File: src/rtl/spiker_pkg.sv
`default_nettype none
// ============================================================================
//  Module   : spiker_pkg
//  Purpose  : Shared definitions for the spike feeder: frame sequencer state
//             encoding and the default sizing constants.
//  Revision : 1.0 - initial release
// ============================================================================
package spiker_pkg;

    localparam int c_n_in  = 4;   // input spike vector width
    localparam int c_n_out = 2;   // output spike vector width
    localparam int c_depth = 8;   // sample FIFO entries (power of 2, >= 2)
    localparam int c_cnt_w = 8;   // per-output spike counter width

    typedef enum logic [2:0] {
        ST_IDLE   = 3'd0,
        ST_LAUNCH = 3'd1,
        ST_RUN    = 3'd2,
        ST_DRAIN  = 3'd3,
        ST_DONE   = 3'd4
    } state_t;

endpackage
`default_nettype wire

File: src/rtl/spike_fifo.sv
`default_nettype none
// ============================================================================
//  Module   : spike_fifo
//  Purpose  : Synchronous FIFO with first-word fall-through read data. Also
//             tracks how many stored entries have their MSB (marker bit) set.
//  Ports    : clk, rst_n        - clock, asynchronous active-low reset
//             wr_en, wr_data    - push (ignored while full)
//             rd_en, rd_data    - pop (ignored while empty); rd_data = head
//             full, empty, count- occupancy status
//             mark_avail        - at least one stored entry has MSB = 1
//  Revision : 1.0 - initial release
// ============================================================================
module spike_fifo #(
    parameter int WIDTH = 5,
    parameter int DEPTH = 8
) (
    input  logic                     clk,
    input  logic                     rst_n,
    input  logic                     wr_en,
    input  logic [WIDTH-1:0]         wr_data,
    input  logic                     rd_en,
    output logic [WIDTH-1:0]         rd_data,
    output logic                     full,
    output logic                     empty,
    output logic [$clog2(DEPTH):0]   count,
    output logic                     mark_avail
);

    localparam int c_AW = $clog2(DEPTH);
    localparam logic [c_AW:0] c_FULL = (c_AW+1)'(DEPTH);

    logic [WIDTH-1:0] r_mem [DEPTH];
    logic [c_AW-1:0]  r_wr_ptr;
    logic [c_AW-1:0]  r_rd_ptr;
    logic [c_AW:0]    r_count;
    logic [c_AW:0]    r_mark_cnt;

    logic w_push;
    logic w_pop;
    logic w_push_mark;
    logic w_pop_mark;

    assign full       = (r_count == c_FULL);
    assign empty      = (r_count == '0);
    assign count      = r_count;
    assign mark_avail = (r_mark_cnt != '0);
    assign rd_data    = r_mem[r_rd_ptr];

    assign w_push      = wr_en & ~full;
    assign w_pop       = rd_en & ~empty;
    assign w_push_mark = w_push & wr_data[WIDTH-1];
    assign w_pop_mark  = w_pop  & rd_data[WIDTH-1];

    // Storage is not reset; validity is carried entirely by the pointers.
    always_ff @(posedge clk) begin
        if (w_push) begin
            r_mem[r_wr_ptr] <= wr_data;
        end
    end

    // DEPTH is a power of two, so the pointers wrap naturally.
    always_ff @(posedge clk or negedge rst_n) begin
        if (!rst_n) begin
            r_wr_ptr   <= '0;
            r_rd_ptr   <= '0;
            r_count    <= '0;
            r_mark_cnt <= '0;
        end else begin
            if (w_push) r_wr_ptr <= r_wr_ptr + 1'b1;
            if (w_pop)  r_rd_ptr <= r_rd_ptr + 1'b1;
            r_count    <= r_count + {{c_AW{1'b0}}, w_push} - {{c_AW{1'b0}}, w_pop};
            r_mark_cnt <= r_mark_cnt + {{c_AW{1'b0}}, w_push_mark}
                                     - {{c_AW{1'b0}}, w_pop_mark};
        end
    end

endmodule
`default_nettype wire

File: src/rtl/spike_feeder.sv
`default_nettype none
// ============================================================================
//  Module   : spike_feeder
//  Purpose  : Buffers host spike samples and feeds them, one per network
//             sample request, into a spiking network; accumulates the
//             network's output spikes per frame.
//  Ports    : clk, rst_n                     - clock, async active-low reset
//             wr_valid/wr_ready/wr_data/wr_last - host sample write port
//             start, sample_ready, ready, sample, in_spikes, out_spikes
//                                            - network handshake and data
//             res_valid, res_counts          - frame done pulse and totals
//             err_underflow                  - sticky sample-underflow flag
//             busy                           - frame in progress
//  Revision : 1.0 - initial release
// ============================================================================
module spike_feeder
    import spiker_pkg::*;
#(
    parameter int N_IN  = c_n_in,
    parameter int N_OUT = c_n_out,
    parameter int DEPTH = c_depth,
    parameter int CNT_W = c_cnt_w
) (
    input  logic                     clk,
    input  logic                     rst_n,
    input  logic                     wr_valid,
    output logic                     wr_ready,
    input  logic [N_IN-1:0]          wr_data,
    input  logic                     wr_last,
    output logic                     start,
    output logic                     sample_ready,
    input  logic                     ready,
    input  logic                     sample,
    output logic [N_IN-1:0]          in_spikes,
    input  logic [N_OUT-1:0]         out_spikes,
    output logic                     res_valid,
    output logic [N_OUT*CNT_W-1:0]   res_counts,
    output logic                     err_underflow,
    output logic                     busy
);

    state_t r_state;
    state_t w_next;

    logic                     r_sample_d;
    logic                     r_rst_done;
    logic                     w_sample_rise;
    logic                     w_launch;
    logic                     w_pop;
    logic                     w_underflow;
    logic                     w_fifo_full;
    logic                     w_fifo_empty;
    logic                     w_mark_avail;
    logic [N_IN:0]            w_rd_data;
    logic [$clog2(DEPTH):0]   w_fifo_count;

    // wr_ready stays low through reset and rises on the first clock after it.
    assign wr_ready      = r_rst_done & ~w_fifo_full;
    assign w_sample_rise = sample & ~r_sample_d;
    assign w_pop         = (r_state == ST_RUN) & w_sample_rise & ~w_fifo_empty;
    // A request while the network is consuming the frame but nothing is queued.
    assign w_underflow   = ((r_state == ST_RUN) | (r_state == ST_DRAIN))
                           & w_sample_rise & w_fifo_empty;

    spike_fifo #(
        .WIDTH (N_IN + 1),
        .DEPTH (DEPTH)
    ) u_fifo (
        .clk        (clk),
        .rst_n      (rst_n),
        .wr_en      (wr_valid & wr_ready),
        .wr_data    ({wr_last, wr_data}),
        .rd_en      (w_pop),
        .rd_data    (w_rd_data),
        .full       (w_fifo_full),
        .empty      (w_fifo_empty),
        .count      (w_fifo_count),
        .mark_avail (w_mark_avail)
    );

    always_ff @(posedge clk or negedge rst_n) begin
        if (!rst_n) begin
            r_state       <= ST_IDLE;
            r_sample_d    <= 1'b0;
            r_rst_done    <= 1'b0;
            in_spikes     <= '0;
            err_underflow <= 1'b0;
        end else begin
            r_state    <= w_next;
            r_sample_d <= sample;
            r_rst_done <= 1'b1;
            if (w_pop) begin
                in_spikes <= w_rd_data[N_IN-1:0];
            end else if (w_underflow || r_state == ST_DONE) begin
                in_spikes <= '0;
            end
            if (w_underflow) begin
                err_underflow <= 1'b1;
            end
        end
    end

    always_comb begin
        w_next       = r_state;
        w_launch     = 1'b0;
        start        = 1'b0;
        busy         = 1'b0;
        res_valid    = 1'b0;
        sample_ready = 1'b0;
        case (r_state)
            ST_IDLE: begin
                // Launch only once a complete frame (its last sample) is queued.
                if (w_mark_avail && ready) begin
                    w_next   = ST_LAUNCH;
                    w_launch = 1'b1;
                end
            end
            ST_LAUNCH: begin
                start        = 1'b1;
                busy         = 1'b1;
                sample_ready = (w_fifo_count != '0);
                if (!ready) w_next = ST_RUN;
            end
            ST_RUN: begin
                busy         = 1'b1;
                sample_ready = (w_fifo_count != '0);
                if (w_pop && w_rd_data[N_IN]) w_next = ST_DRAIN;
            end
            ST_DRAIN: begin
                // The last sample is already on in_spikes when DRAIN is entered.
                busy = 1'b1;
                if (ready) w_next = ST_DONE;
            end
            ST_DONE: begin
                res_valid = 1'b1;
                w_next    = ST_IDLE;
            end
            default: begin
                w_next = ST_IDLE;
            end
        endcase
    end

    // Saturating per-output counters; their value is also the result, so the
    // totals persist until the next launch clears them.
    for (genvar i = 0; i < N_OUT; i++) begin : g_cnt
        logic [CNT_W-1:0] r_cnt;
        logic [CNT_W:0]   w_sum;

        assign w_sum = {1'b0, r_cnt} + {{CNT_W{1'b0}}, out_spikes[i]};

        always_ff @(posedge clk or negedge rst_n) begin
            if (!rst_n) begin
                r_cnt <= '0;
            end else if (w_launch) begin
                r_cnt <= '0;
            end else if (busy) begin
                r_cnt <= w_sum[CNT_W] ? {CNT_W{1'b1}} : w_sum[CNT_W-1:0];
            end
        end

        assign res_counts[i*CNT_W +: CNT_W] = r_cnt;
    end

endmodule
`default_nettype wire

File: config.mk
export PLATFORM = ihp-sg13g2
export DESIGN_NAME = spike_feeder
export DESIGN_NICKNAME = d
export VERILOG_FILES = /design/src/rtl/spiker_pkg.sv /design/src/rtl/spike_fifo.sv /design/src/rtl/spike_feeder.sv
export SDC_FILE = /design/constraint.sdc
export NUM_CORES = 1
export LEC_CHECK = 0
export BUFFER_PORTS_ARGS = -buffer_cell sg13g2_buf_2
export CAP_MARGIN = 15
export CORE_ASPECT_RATIO = 0.75
export CORE_MARGIN = 20
export CORE_UTILIZATION = 59
export DETAILED_ROUTE_END_ITERATION = 10
export PLACE_DENSITY_LB_ADDON = 0.3
export SYNTH_ARGS = -nofsm -noshare
export SYNTH_HDL_FRONTEND = slang
export SYNTH_SLANG_ARGS = --single-unit
File: constraint.sdc
create_clock -name clk -period 1.55 [get_ports clk]
set_input_delay 0.155 -clock clk [delete_from_list [all_inputs] [get_ports clk]]
set_output_delay 0.155 -clock clk [all_outputs]
set_load 0.02 [all_outputs]
== Yosys cells after proc, flatten, opt, wreduce, memory -nomap -nowiden ==
Memories as Yosys holds them, arrays and structs flattened.
Index checks and enable logic that the tools add are counted.
Word-level totals
  bits in registers: 40
  RAM bits: 40
  input port bits: 12
  output and inout bits: 26
  logic and storage cells: 77
  memories: 1
Memories
  u_fifo.r_mem: depth 8, width 5, rd ports 1, clocked after Yosys merged registers in 0, write ports 1, line spike_fifo.sv:32  | logic [WIDTH-1:0] r_mem [DEPTH];
Operators by class
  add/subtract/negate cells: 8
  equal/unequal tests: 9
  muxes and demuxes: 21
  bitwise operators: 15
  reduce and logical (&&, ||, !) cells: 12
Operators by type and width (number)
  8-bit two-way mux: 6
  8-bit by 1-bit adder with 9-bit output: 2
  3-bit two-way mux: 4
  3-bit one-hot mux with 4 select lines: 1
  1-bit AND: 11
  4-bit by 1-bit adder with 4-bit output: 2
  1-bit two-way mux: 8
  4-bit two-way mux: 2
  4-bit nonzero test: 2
  4-bit by 1-bit subtractor with 4-bit output: 2
  3-bit by 1-bit adder with 3-bit output (second input constant): 2
  3-bit by 2-bit == test with 1-bit output (second input constant): 2
  2-bit inequality test (second input constant): 3
  4-bit == test (second input constant): 1
  4-bit zero test: 1
  4-bit AND reduction: 1
  2-bit nonzero test: 2
  3-bit by 1-bit == test with 1-bit output (second input constant): 1
  3-bit == test (second input constant): 1
  3-bit zero test: 1
  1-bit inverter: 3
  3-bit OR reduction: 1
  1-bit logical AND: 2
  2-bit by 1-bit inequality test with 1-bit output (second input constant): 1
  3 further kinds: 3

== Logic depth before layout (Yosys ltp) ==
Gate-level depths: netlist of the first run.
  depth after elaboration: 8
  depth in mapped cells: 8
  mapped depth without buffers: 5

== Hierarchy ==
Synthesis of the first run repeated with hierarchy kept, for this count alone.
Unflattened totals
  cells, all modules: 333
  area, all modules: 7074.1 µm²
By module, submodules not included
  spike_fifo: instances 1, cells an instance 191, area each 4713.7 µm², seq. area each 2645.4 µm²
  spike_feeder: instances 1, cells an instance 142, area each 2360.4 µm², seq. area each 1273.7 µm²

== Worst setup path after synthesis of the first run ==
No wires, ideal clock.
  kind: flip-flop to flip-flop
  start: reg u_fifo.r_count[1], in the netlist u_fifo.count[1]
  end: mem u_fifo.r_mem[0][4]
  library setup time: 122 ps
  arrival time: 1069 ps
  required time: 1428 ps
  setup slack: 359 ps
  cell stages (with the launch flop): 6
  buffers on the path: 0
  period minus slack after synthesis: 1191 ps
  path through: dfrbpq_1 -> nor2b_2 -> a21oi_2 -> nand2_2 -> nor4_2 -> mux2_1
On the way
  cells in the longest elaborated chain, start to end: 7
RTL lines
  start: declaration: line spike_fifo.sv:35  | logic [c_AW:0] r_count;
  start signal: assignment: line spike_fifo.sv:71  | r_count <= r_count + {{c_AW{1'b0}}, w_push} - {{c_AW{1'b0}}, w_pop};
  4-bit == test: line spike_fifo.sv:43  | assign full = (r_count == c_FULL);
  1-bit inverter: line spike_feeder.sv:58  | assign wr_ready = r_rst_done & ~w_fifo_full;
  1-bit AND: line spike_feeder.sv:58
  net wr_ready: line spike_feeder.sv:27  | output logic wr_ready,
  1-bit AND: line spike_feeder.sv:71  | .wr_en (wr_valid & wr_ready),
  1-bit AND: line spike_fifo.sv:49  | assign w_push = wr_en & ~full;
  1-bit two-way mux: line spike_fifo.sv:56  | if (w_push) begin
  1-bit two-way mux (implied by the code): line spike_fifo.sv:57  | r_mem[r_wr_ptr] <= wr_data;
  end: declaration: line spike_fifo.sv:32
The timed path passes the listed nets, and every way through them passes these cells.

== Worst setup path in the final report of the first run ==
  start: reg u_fifo.r_count[1], in the netlist u_fifo.count[1]
  end: mem u_fifo.r_mem[1][2]
On the way
  cells in the longest elaborated chain, start to end: 7
RTL lines (line)
  4-bit == test (*): spike_fifo.sv:43
  1-bit inverter (*): spike_fifo.sv:49, spike_feeder.sv:58
  1-bit AND: spike_feeder.sv:58
  1-bit AND: spike_feeder.sv:71
  1-bit AND (*): spike_fifo.sv:49
  1-bit two-way mux (*): spike_fifo.sv:56
  1-bit two-way mux (implied by the code) (*): spike_fifo.sv:57
Mark *: on every way between the ends. The rest lies on a longest branch, timed or not.

==> results of run 1 <==
worst min-delay path: stages:
cell and delay, ns:
buf_2 0.07, nand2_1 0.07, nor2_1 0.04
registers in the layout, indices dropped and copies added (netlist names):
register	cells
u_fifo.r_mem	40
r_state	3
u_fifo.count	4
r_rst_done	1
r_sample_d	1
u_fifo.r_rd_ptr	3
err_underflow	1
u_fifo.r_wr_ptr	3
in_spikes	4
g_cnt.r_cnt	16
u_fifo.r_mark_cnt	4
cell type report:
class	count	area [µm²]	area share, %
Timing Repair Buffer	60	524	6.34
Sequential cell	80	3920	47.4
Clock buffer	17	392	4.74
Inverter	25	142	1.71
Multi-Input combinational cell	228	3000	36.2
Tie cell	41	298	3.60
path summary, 6_finish.rpt:
check                                               start  slack (ns)                        endpoint
max in group asynchronous                           rst_n        0.71  u_fifo.r_rd_ptr[2]$_DFFE_PN0P_
worst min register to register  err_underflow$_DFFE_PN0P_        0.29       err_underflow$_DFFE_PN0P_
worst max register to register  u_fifo.count[1]$_DFF_PN0_        0.16    u_fifo.r_mem[1][2]$_DFFE_PP_
worst max-delay path            u_fifo.count[1]$_DFF_PN0_        0.16    u_fifo.r_mem[1][2]$_DFFE_PP_
worst min-delay path                                ready        0.04          r_state[2]$_DFFE_PN0P_
min in group asynchronous                           rst_n        0.37  u_fifo.r_mark_cnt[1]$_DFF_PN0_
routing by layer:
layer | GRT usage, % | vias up | part of all wire [%]
Metal1 | - | 1478 | -
Metal2 | 17.9 | 1266 | 52
Metal3 | 13.0 | 23 | 47
Metal4 | 0 | 2 | 0.53
Metal5 | 0 | - | 0.23
cells by family (layout without fill, tap and decap cells):
kind of cell	count (synthesis)	in the layout
flip-flops	80	80
AND/OR/NAND/NOR	90	90
XOR/XNOR	13	13
buffers and inverters	46	102
AO/OA/AOI/OAI	64	64
multiplexers	61	61
other	1	41
where the power goes:
part,total [mW],switching (mW),internal [mW]
Combinational,1.99,0.908,1.09
Sequential,4.47,0.515,3.95
Clock,1.29,0.515,0.778
Total,7.75,1.94,5.81
stage by stage:
step | worst slack [ns] | util (%)
finish | 0.158 | 71.4
global placement | 0.232 | 67.8
CTS | 0.172 | 71.4
global route | 0.0658 | 71.4
floorplan | 0.359 | -
detailed placement | 0.189 | 67.8
placed cells by master (no fill, tap or decap), drive strengths merged, types with 3 or more instances in the layout:
| cell type | Yosys | final |
|---|---|---|
| xnor2 | 11 | 11 |
| nor2 | 25 | 25 |
| or3 | 4 | 4 |
| nor3 | 6 | 6 |
| dfrbpq | 80 | 80 |
| and3 | 5 | 5 |
| or2 | 3 | 3 |
| mux2 | 52 | 52 |
| nand4 | 9 | 9 |
| mux4 | 9 | 9 |
| inv | 25 | 25 |
| nand3 | 5 | 5 |
| a21oi | 24 | 24 |
| o21ai | 32 | 32 |
| nand2 | 13 | 13 |
| tiehi | 1 | 41 |
| buf | 21 | 75 |
| and2 | 3 | 3 |
| nand2b | 5 | 5 |
| nor4 | 6 | 6 |
| a21o | 3 | 3 |
| a22oi | 4 | 4 |
timing repair:
item                                   4_1_cts  5_1_grt
endpoints found under the hold margin        3        0
setup buffers                                0        0
setup endpoints to repair                    0        0
hold buffers                                 2        0
==> results.json, run 1 <==
{
  "synthCells": 355,
  "postSynthAreaPerCell_um2": 20.5,
  "cts_sinks": 80,
  "skew_ns": 0.00379,
  "synth_top_cell_area_share_pct": 53.9,
  "power.density_mw_per_mm2": 937,
  "num_vias": 2769,
  "timing.hold.ws_ns": 0.0422,
  "grtUsageTotal_pct": 7.56,
  "arrival_ns": 1.61,
  "fmax_ghz": 0.718,
  "grt_antenna_before_repair": 0,
  "critPathMaxStageDelay_ns": 0.37,
  "synthesis.area_mm2": 0.00727,
  "power.leakage_nw": 265,
  "portBuffers": 37,
  "criticalPathCategory": "flop to flop",
  "drt-initial-drc-count": 106,
  "ys_top_cells_by_count": "80 x dfrbpq_1, 52 x mux2_1, 32 x o21ai_1",
  "antenna_cells": 0,
  "hold_violations": 0,
  "max_cap_viol_count": 0,
  "yosysWarnings": 1,
  "yosys.area_share.simple_pct": 12.6,
  "stdcell_area_mm2": 0.00827,
  "dr_wl_metal4_um": 66,
  "ios": 38,
  "period_minus_slack_ns": 1.39,
  "maxSlewHeadroom_pct": 83.0,
  "rows": 24,
  "synth_compound_area_share_pct": 8.39,
  "critPathBufInv": 0,
  "clockBufferDepth": 2,
  "drc": 0,
  "rsz0062_at_grt": "no",
  "crit_fanout": 8,
  "grt_first_pass_wirelength_mm": 19.2,
  "die_w_um": 168,
  "cts_resized": 0,
  "drtPass1Iterations": 4,
  "dpl.cell_count": 432,
  "start_util_pct": 62.7,
  "cp_slowest_cell": "nor4_2",
  "worst_pin_slew_ns": 0.425,
  "outcome": "finished, violations left",
  "place_area_mm2": 0.00785,
  "ys_types": 38,
  "reg2reg_depth": 5,
  "dp_hpwl_mm": 9.15,
  "ant_nets": 0,
  "ys_seq_area_share_pct": 53.9,
  "finalPower_mw": 7.75,
  "synth_area_leaders": "dfrbpq_1 54%, mux2_1 13%, mux4_1 4.7%",
  "violations": "fanout limit",
  "drv_slew": 0,
  "coreArea_mm2": 0.0116,
  "first_global_vias": 2937,
  "grt_max_degree": 17,
  "tns_ns": 0,
  "gr-total-overflow": 0,
  "wirelength_mm": 12.4,
  "endpoint_kind": "flop",
  "syn2layout_area_growth_pct": 13.9,
  "hp-class": "input port to flop",
  "metal3_length_mm": 5.86,
  "setup_viol": 0,
  "critPathLaunchType": "flop",
  "drive_above_1_share_pct": 16.0,
  "synth.mux.area_fraction_pct": 17.7,
  "path_cells": "nor2b_2 -> a21oi_2 -> nand2_2 -> nor4_2 -> mux2_1",
  "fin_nets": 465,
  "synthFlopType": "dfrbpq_1",
  "clk_pin_slew_worst_paths_ns": 0.03,
  "fp.dieArea_mm2": 0.0229,
  "gp_routability_congestion": 0.481,
  "min_period_over_period_pct": 89.8,
  "drv_fanout": 1,
  "crit_family": "simple AND/OR/NAND/NOR gates",
  "synth_seq_cells": 80,
  "fin_cells": 451,
  "cts_max_level": 4,
  "n_fill_cell": 480,
  "cp_data_required_time_ns": 1.77,
  "cts_root_buf": "buf_4",
  "cp_num_cells": 5,
  "synth_comb_area_leader": "multiplexers",
  "synth_xor_area_share_pct": 2.60,
  "holdPathStages": 3,
  "fp.dieH_um": 136,
  "metal2_length_mm": 6.44,
  "wl_per_cell_um": 27.5,
  "viasPerCell": 6.14,
  "n_tap_cell": 0,
  "ir_worst_vdd_uv": 7850,
  "insertion_delay_ns": 0.34,
  "synth.most_common_cell": "dfrbpq_1",
  "cts_tree": "built",
  "cts_buffers": 17,
  "synth_largest_area_cell": "dfrbpq_1"
}
(Power assumes the default switching activity.)
==> run 2: changes to the inputs <==
- ABC_AREA: not set -> 1
==> run 2 against run 1 <==
  * The run still ends with fanout limit unresolved
  * Clock power about the same
  * Synthesized area down 2.4%
  * Wire length down 1.9%
  * Final area down 0.15%
  * Register-to-register slack about the same
  * Fmax down 1.1%
  * Via count up 17%
  * Critical path type is now input port to flop
==> results.json, run 2 <==
{
  "ios": 38,
  "reg_top3": "u_fifo.r_mem x40, g_cnt.r_cnt x16",
  "first_global_vias": 3272,
  "synth.most_common_cell": "dfrbpq_1",
  "drt-initial-drc-count": 174,
  "antenna_cells": 0,
  "drv_fanout": 1,
  "max_cap_viol_count": 0,
  "ys_top_cells_by_count": "80 x dfrbpq_1, 78 x nand2_1, 70 x o21ai_1",
  "cts_root_buf": "buf_4",
  "crit_path_end": "u_fifo.r_mark_cnt[3]$_DFF_PN0_",
  "ir_worst_vdd_uv": 21500,
  "power.density_mw_per_mm2": 964,
  "hold_violations": 0,
  "clockBufferDepth": 2,
  "stdcell_area_mm2": 0.00826,
  "largest_register": "u_fifo.r_mem",
  "drv_slew": 0,
  "post-cts-setup-buffer-count": 0,
  "rsz0062_at_grt": "no",
  "cts_sinks": 80,
  "num_vias": 3226,
  "portBuffers": 37,
  "wl_per_cell_um": 21.5,
  "clk_pin_slew_worst_paths_ns": 0.03,
  "n_fill_cell": 526,
  "cts_max_level": 4,
  "grt_first_pass_wirelength_mm": 19.5,
  "wirelength_mm": 12.2,
  "rows": 24,
  "period_minus_slack_ns": 1.41,
  "final_util_pct": 72.1,
  "gr-total-overflow": 0,
  "r2r_start": "r_state[2]$_DFFE_PN0P_",
  "yosysWarnings": 1,
  "mostFrequentLayoutCell": "dfrbpq_1",
  "r2r-end": "u_fifo.r_mark_cnt[3]$_DFF_PN0_",
  "fp.dieArea_mm2": 0.0225,
  "multi_input_comb_area_mm2": 0.00284,
  "outcome": "finished, violations left",
  "gp_routability_congestion": 0.507,
  "setup_viol": 0,
  "tns_ns": 0,
  "fin_nets": 579,
  "synth_seq_cells": 80,
  "postSynthAreaPerCell_um2": 15.7,
  "crit_fanout": 6,
  "synth_area_leaders": "dfrbpq_1 55%, o21ai_1 9.0%, nand2_1 8.0%",
  "final_cell_mix": "80 x dfrbpq_1, 78 x nand2_1, 70 x o21ai_1",
  "worst_pin_slew_ns": 0.236,
  "fp.dieH_um": 135,
  "grtUsageTotal_pct": 7.61,
  "synthFlopType": "dfrbpq_1",
  "ys_types": 25,
  "largest_register_ffs": 40,
  "violations": "fanout limit",
  "reg2reg_depth": 11,
  "coreArea_mm2": 0.0115,
  "fmax_ghz": 0.711,
  "viasPerCell": 5.71,
  "cts_buffers": 17,
  "criticalPathCategory": "input port to flop",
  "hp-class": "input port to asynchronous set/reset pin",
  "regArea_mm2": 0.00392,
  "synthesis.area_mm2": 0.00709,
  "cp_data_required_time_ns": 1.77,
  "maxSlewHeadroom_pct": 90.6,
  "min_period_over_period_pct": 90.8,
  "grt_max_degree": 17,
  "grt_antenna_before_repair": 0,
  "startpoint": "sample",
  "drtPass1Iterations": 4,
  "timing.hold.ws_ns": 0.0313,
  "n_tap_cell": 0,
  "ant_nets": 0,
  "reg2reg_slack_ns": 0.15,
  "cts_tree": "built",
  "drc": 0,
  "endpoint_kind": "flop",
  "syn2layout_area_growth_pct": 16.5,
  "arrival_ns": 1.62,
  "synth_largest_area_cell": "dfrbpq_1",
  "ys_seq_area_share_pct": 55.3,
  "drive_above_1_share_pct": 13.8,
  "synth_top_cell_area_share_pct": 55.3,
  "dp_hpwl_mm": 9.61,
  "synthCells": 451,
  "start_util_pct": 61.9,
  "power.leakage_nw": 248,
  "die_w_um": 167,
  "critPathLaunchType": "input port",
  "insertion_delay_ns": 0.33,
  "skew_ns": 0.00391,
  "place_area_mm2": 0.00785
}
run 2: cell count changes after synthesis, moves of 11 or more:
cell / before / now
nand3_1: 5 / 35
nand2_1: 11 / 78
o21ai_1: 32 / 70
nand2b_1: 5 / 23
inv_1: 24 / 46
nand2_2: 2 / 13
mux2_1: 52 / 0
a21oi_1: 23 / 10
run 2: layer usage:
| layer | wire (µm) | GRT usage, % | up-vias |
|---|---|---|---|
| Metal2 | 5820 | 17.3 | 1443 |
| Metal5 | 0 | 0 | - |
| Metal3 | 5980 | 13.5 | 62 |
| Metal4 | 353 | 0.0835 | 0 |
| Metal1 | - | - | 1721 |
run 2: cell families after synthesis:
| group | count (synthesis) | synth area share [%] |
|---|---|---|
| DFF | 80 | 55.3 |
| AOI/OAI and AO/OA | 92 | 12.2 |
| xor gates and xnor gates | 19 | 3.89 |
| other | 1 | 0.102 |
| buffers and inverters | 56 | 4.73 |
| and+or+nand+nor | 203 | 23.8 |
run 2: metrics by stage:
step / cells / total power, mW / setup WS (ns)
after detailed placement: 547 / 6.67 / 0.144
after floorplan: 491 / 5.94 / 0.316
final: 565 / 7.96 / 0.143
after CTS: 565 / 7.97 / 0.133
after global routing: 565 / 8.39 / 0.0128
after global placement: 547 / 6.58 / 0.224
run 2: what timing repair did:
item | CTS | global route
resized for setup | 0 | 1
hold endpoints to repair | 1 | 0
hold buffers | 1 | 0
endpoints found under the setup margin | 0 | 1
run 2: how the worst min path moves through the flow:
stage,slack [ns],endpoint,cells after the start,start
finish,0.03,err_underflow$_DFFE_PN0P_,1,rst_n
global route,0.02,err_underflow$_DFFE_PN0P_,1,rst_n
CTS,0.01,err_underflow$_DFFE_PN0P_,1,rst_n
detailed placement,0.26,r_sample_d$_DFF_PN0_,1,sample
global placement,0.25,r_sample_d$_DFF_PN0_,1,sample
floorplan,0.19,r_sample_d$_DFF_PN0_,0,sample
run 2: worst max-delay path, cell delays in order:
cell           delay, ns
dlygate4sd3_1       0.34
buf_2               0.07
nand2b_1            0.10
nor2_2              0.10
nand2_2             0.13
a21oi_1             0.13
nand3_1             0.15
xnor2_1             0.17
nand3_1             0.13
nand2_1             0.06
nand2_1             0.05
nand2_1             0.03
run 2: cell type report:
type,instances,share of cell area (%)
multi-input combinational,314,34.3
inverter,50,3.43
tie,41,3.60
clock buffer,17,4.74
sequential,80,47.4
timing repair buffer,63,6.46
run 2: report_power, final:
part	internal (mW)	switching, mW	total, mW
combinational	0.902	1.34	2.24
clock	0.777	0.513	1.29
sequential	4.02	0.410	4.43
total	5.70	2.26	7.96
==> run 3: changes to the inputs <==
- BUFFER_PORTS_ARGS: -buffer_cell sg13g2_buf_2 -> not set
- CORE_UTILIZATION: 59 -> 62
- DONT_BUFFER_PORTS: not set -> 1
==> run 3 against run 2 <==
  * Power down 0.41%
  * Flip-flop and latch count unchanged
  * Global-route usage up 0.56 points
  * Cell count down 4.2%
  * First-iteration DRC count up 17%
  * Sequential power up 2%
  * The run still ends with fanout limit unresolved
  * Critical path type is now flop to flop
  * Via count up 1.4%
  * Clock skew up 0.00097 ns
  * Critical path depth down 3
==> results.json, run 3 (same netlist as run 2, synthesis figures left out) <==
{
  "gr-total-overflow": 0,
  "dp_hpwl_mm": 9.73,
  "dpl_worst_slack_ns": 0.0897,
  "critPathBufInv": 1,
  "cts_max_level": 4,
  "metal2_usage_pct": 19.2,
  "drive_above_1_share_pct": 7.58,
  "fp.dieH_um": 133,
  "portBuffers": 0,
  "cp_data_required_time_ns": 1.74,
  "grt_max_degree": 41,
  "min_period_over_period_pct": 93.5,
  "grtUsageTotal_pct": 8.17,
  "wirelength_mm": 13.0,
  "swShare_pct": 29.3,
  "ios": 38,
  "use_metal4_pct": 0,
  "cts_buffers": 17,
  "power.density_mw_per_mm2": 985,
  "hold_start": "ready",
  "crit_family": "simple AND/OR/NAND/NOR gates",
  "drv_fanout": 1,
  "fin_nets": 555,
  "start_util_pct": 66.4,
  "finalPower_mw": 7.93,
  "holdPathStages": 3,
  "num_vias": 3272,
  "fmax_ghz": 0.690,
  "max_cap_viol_count": 0,
  "seqPwrFrac_pct": 57.1,
  "cts_sinks": 80,
  "switching_power_mw": 2.33,
  "drtPass1Iterations": 4,
  "drt-initial-drc-count": 203,
  "power.leakage_nw": 213,
  "mostFrequentLayoutCell": "dfrbpq_1",
  "insertion_delay_ns": 0.33,
  "place_area_mm2": 0.00751,
  "fp.dieArea_mm2": 0.0217,
  "drv_slew": 0,
  "outcome": "finished, violations left",
  "rows": 23,
  "gp_routability_congestion": 0.478,
  "clk_pin_slew_worst_paths_ns": 0.03,
  "viasPerCell": 6.05,
  "skew_ns": 0.00488,
  "p_clk_share_pct": 16.2,
  "syn2layout_area_growth_pct": 13.5,
  "endpoint_kind": "flop",
  "coreArea_mm2": 0.0107,
  "busiest_layer": "Metal2",
  "crit_fanout": 8,
  "critPathLaunchType": "flop",
  "largest_register_ffs": 40,
  "cp_slowest_cell": "dfrbpq_1",
  "ant_nets": 0,
  "first_global_vias": 3219,
  "setup_ws_ns": 0.101,
  "criticalPathCategory": "flop to flop",
  "die_w_um": 163,
  "setup_viol": 0,
  "critPathMaxStageDelay_ns": 0.23,
  "n_fill_cell": 456,
  "reg2reg_depth": 9,
  "timing.hold.ws_ns": 0.0174,
  "final_cell_mix": "80 x dfrbpq_1, 78 x nand2_1, 70 x o21ai_1",
  "wl_per_cell_um": 24.0,
  "r2r_start": "u_fifo.count[2]$_DFF_PN0_",
  "grt_first_pass_wirelength_mm": 19.9,
  "antenna_cells": 0,
  "use_metal3_pct": 14.0,
  "maxSlewHeadroom_pct": 89.8,
  "grt_antenna_before_repair": 0,
  "hp-class": "input port to flop",
  "pwr-share-comb_pct": 26.7,
  "hold_violations": 0,
  "clockBufferDepth": 2,
  "violations": "fanout limit",
  "cts_tree": "built",
  "arrival_ns": 1.64,
  "p_int_mw": 5.60,
  "period_minus_slack_ns": 1.45,
  "ir_worst_vdd_uv": 11700,
  "startpoint": "u_fifo.count[2]$_DFF_PN0_",
  "final_util_pct": 75.3,
  "cts_root_buf": "buf_4",
  "drc": 0,
  "reg_top3": "u_fifo.r_mem x40, g_cnt.r_cnt x16",
  "cp_num_cells": 9,
  "worst_pin_slew_ns": 0.255,
  "n_tap_cell": 0,
  "largest_register": "u_fifo.r_mem",
  "path_cells": "nor2_1 -> nand3_1 -> and2_1 -> nand2_2 -> nor2_1 -> and2_1 -> nand2_2 -> buf_1 -> o21ai_1",
  "stdcell_area_mm2": 0.00805
}
run 3: timing repair:
item | in CTS | in global routing
hold buffers | 4 | 0
setup endpoints to repair | 0 | 12
setup buffers | 0 | 4
gates resized for setup | 0 | 1
hold endpoints to repair | 44 | 0
run 3: layout make-up:
| type | instances | area, µm² | share of cell area [%] |
|---|---|---|---|
| clock buffer | 17 | 392 | 4.87 |
| inverter | 50 | 283 | 3.52 |
| multi-input combinational | 314 | 2840 | 35.2 |
| sequential | 80 | 3920 | 48.7 |
| tie | 41 | 298 | 3.70 |
| timing repair buffer | 39 | 319 | 3.97 |
run 3: stage by stage:
| step | setup TNS [ns] | cells |
|---|---|---|
| after detailed placement | 0 | 510 |
| after global placement | 0 | 510 |
| after floorplan | 0 | 491 |
| after CTS | 0 | 531 |
| final | 0 | 541 |
| after global routing | -0.0150 | 541 |
run 3: per-layer routing:
metal / wire [µm] / part of all wire, %
Metal2: 6390 / 49
Metal4: 393 / 3.0
Metal3: 6190 / 48
Metal5: 0 / 0
run 3: final timing paths:
path | endpoint | slack [ns]
max in group asynchronous | g_cnt[0].r_cnt[6]$_DFFE_PN0P_ | 0.60
setup reg to reg | u_fifo.r_mem[7][2]$_DFFE_PP_ | 0.10
hold reg to reg | u_fifo.r_mem[1][0]$_DFFE_PP_ | 0.29
min in group asynchronous | u_fifo.r_wr_ptr[2]$_DFFE_PN0P_ | 0.38
setup / recovery | u_fifo.r_mem[7][2]$_DFFE_PP_ | 0.10
hold / removal | r_state[0]$_DFFE_PN0P_ | 0.02
run 3: worst reg2reg max path, stage delays in order (launching register included):
cell and delay (ns):
dfrbpq_1 0.23, nor2_1 0.08, nand3_1 0.04, and2_1 0.17, nand2_2 0.14, nor2_1 0.12
and2_1 0.18, nand2_2 0.08, buf_1 0.14, o21ai_1 0.13
run 3: power by group through the flow:
stage                     registers, mW  clock network (mW)  logic (mW)
final                              4.52                1.29        2.12
after global routing               4.59                1.38        2.37
after CTS                          4.53                1.30        2.08
after detailed placement           4.55                   0        2.03
after global placement             4.51                   0        1.94
after floorplan                    4.44                   0        1.50
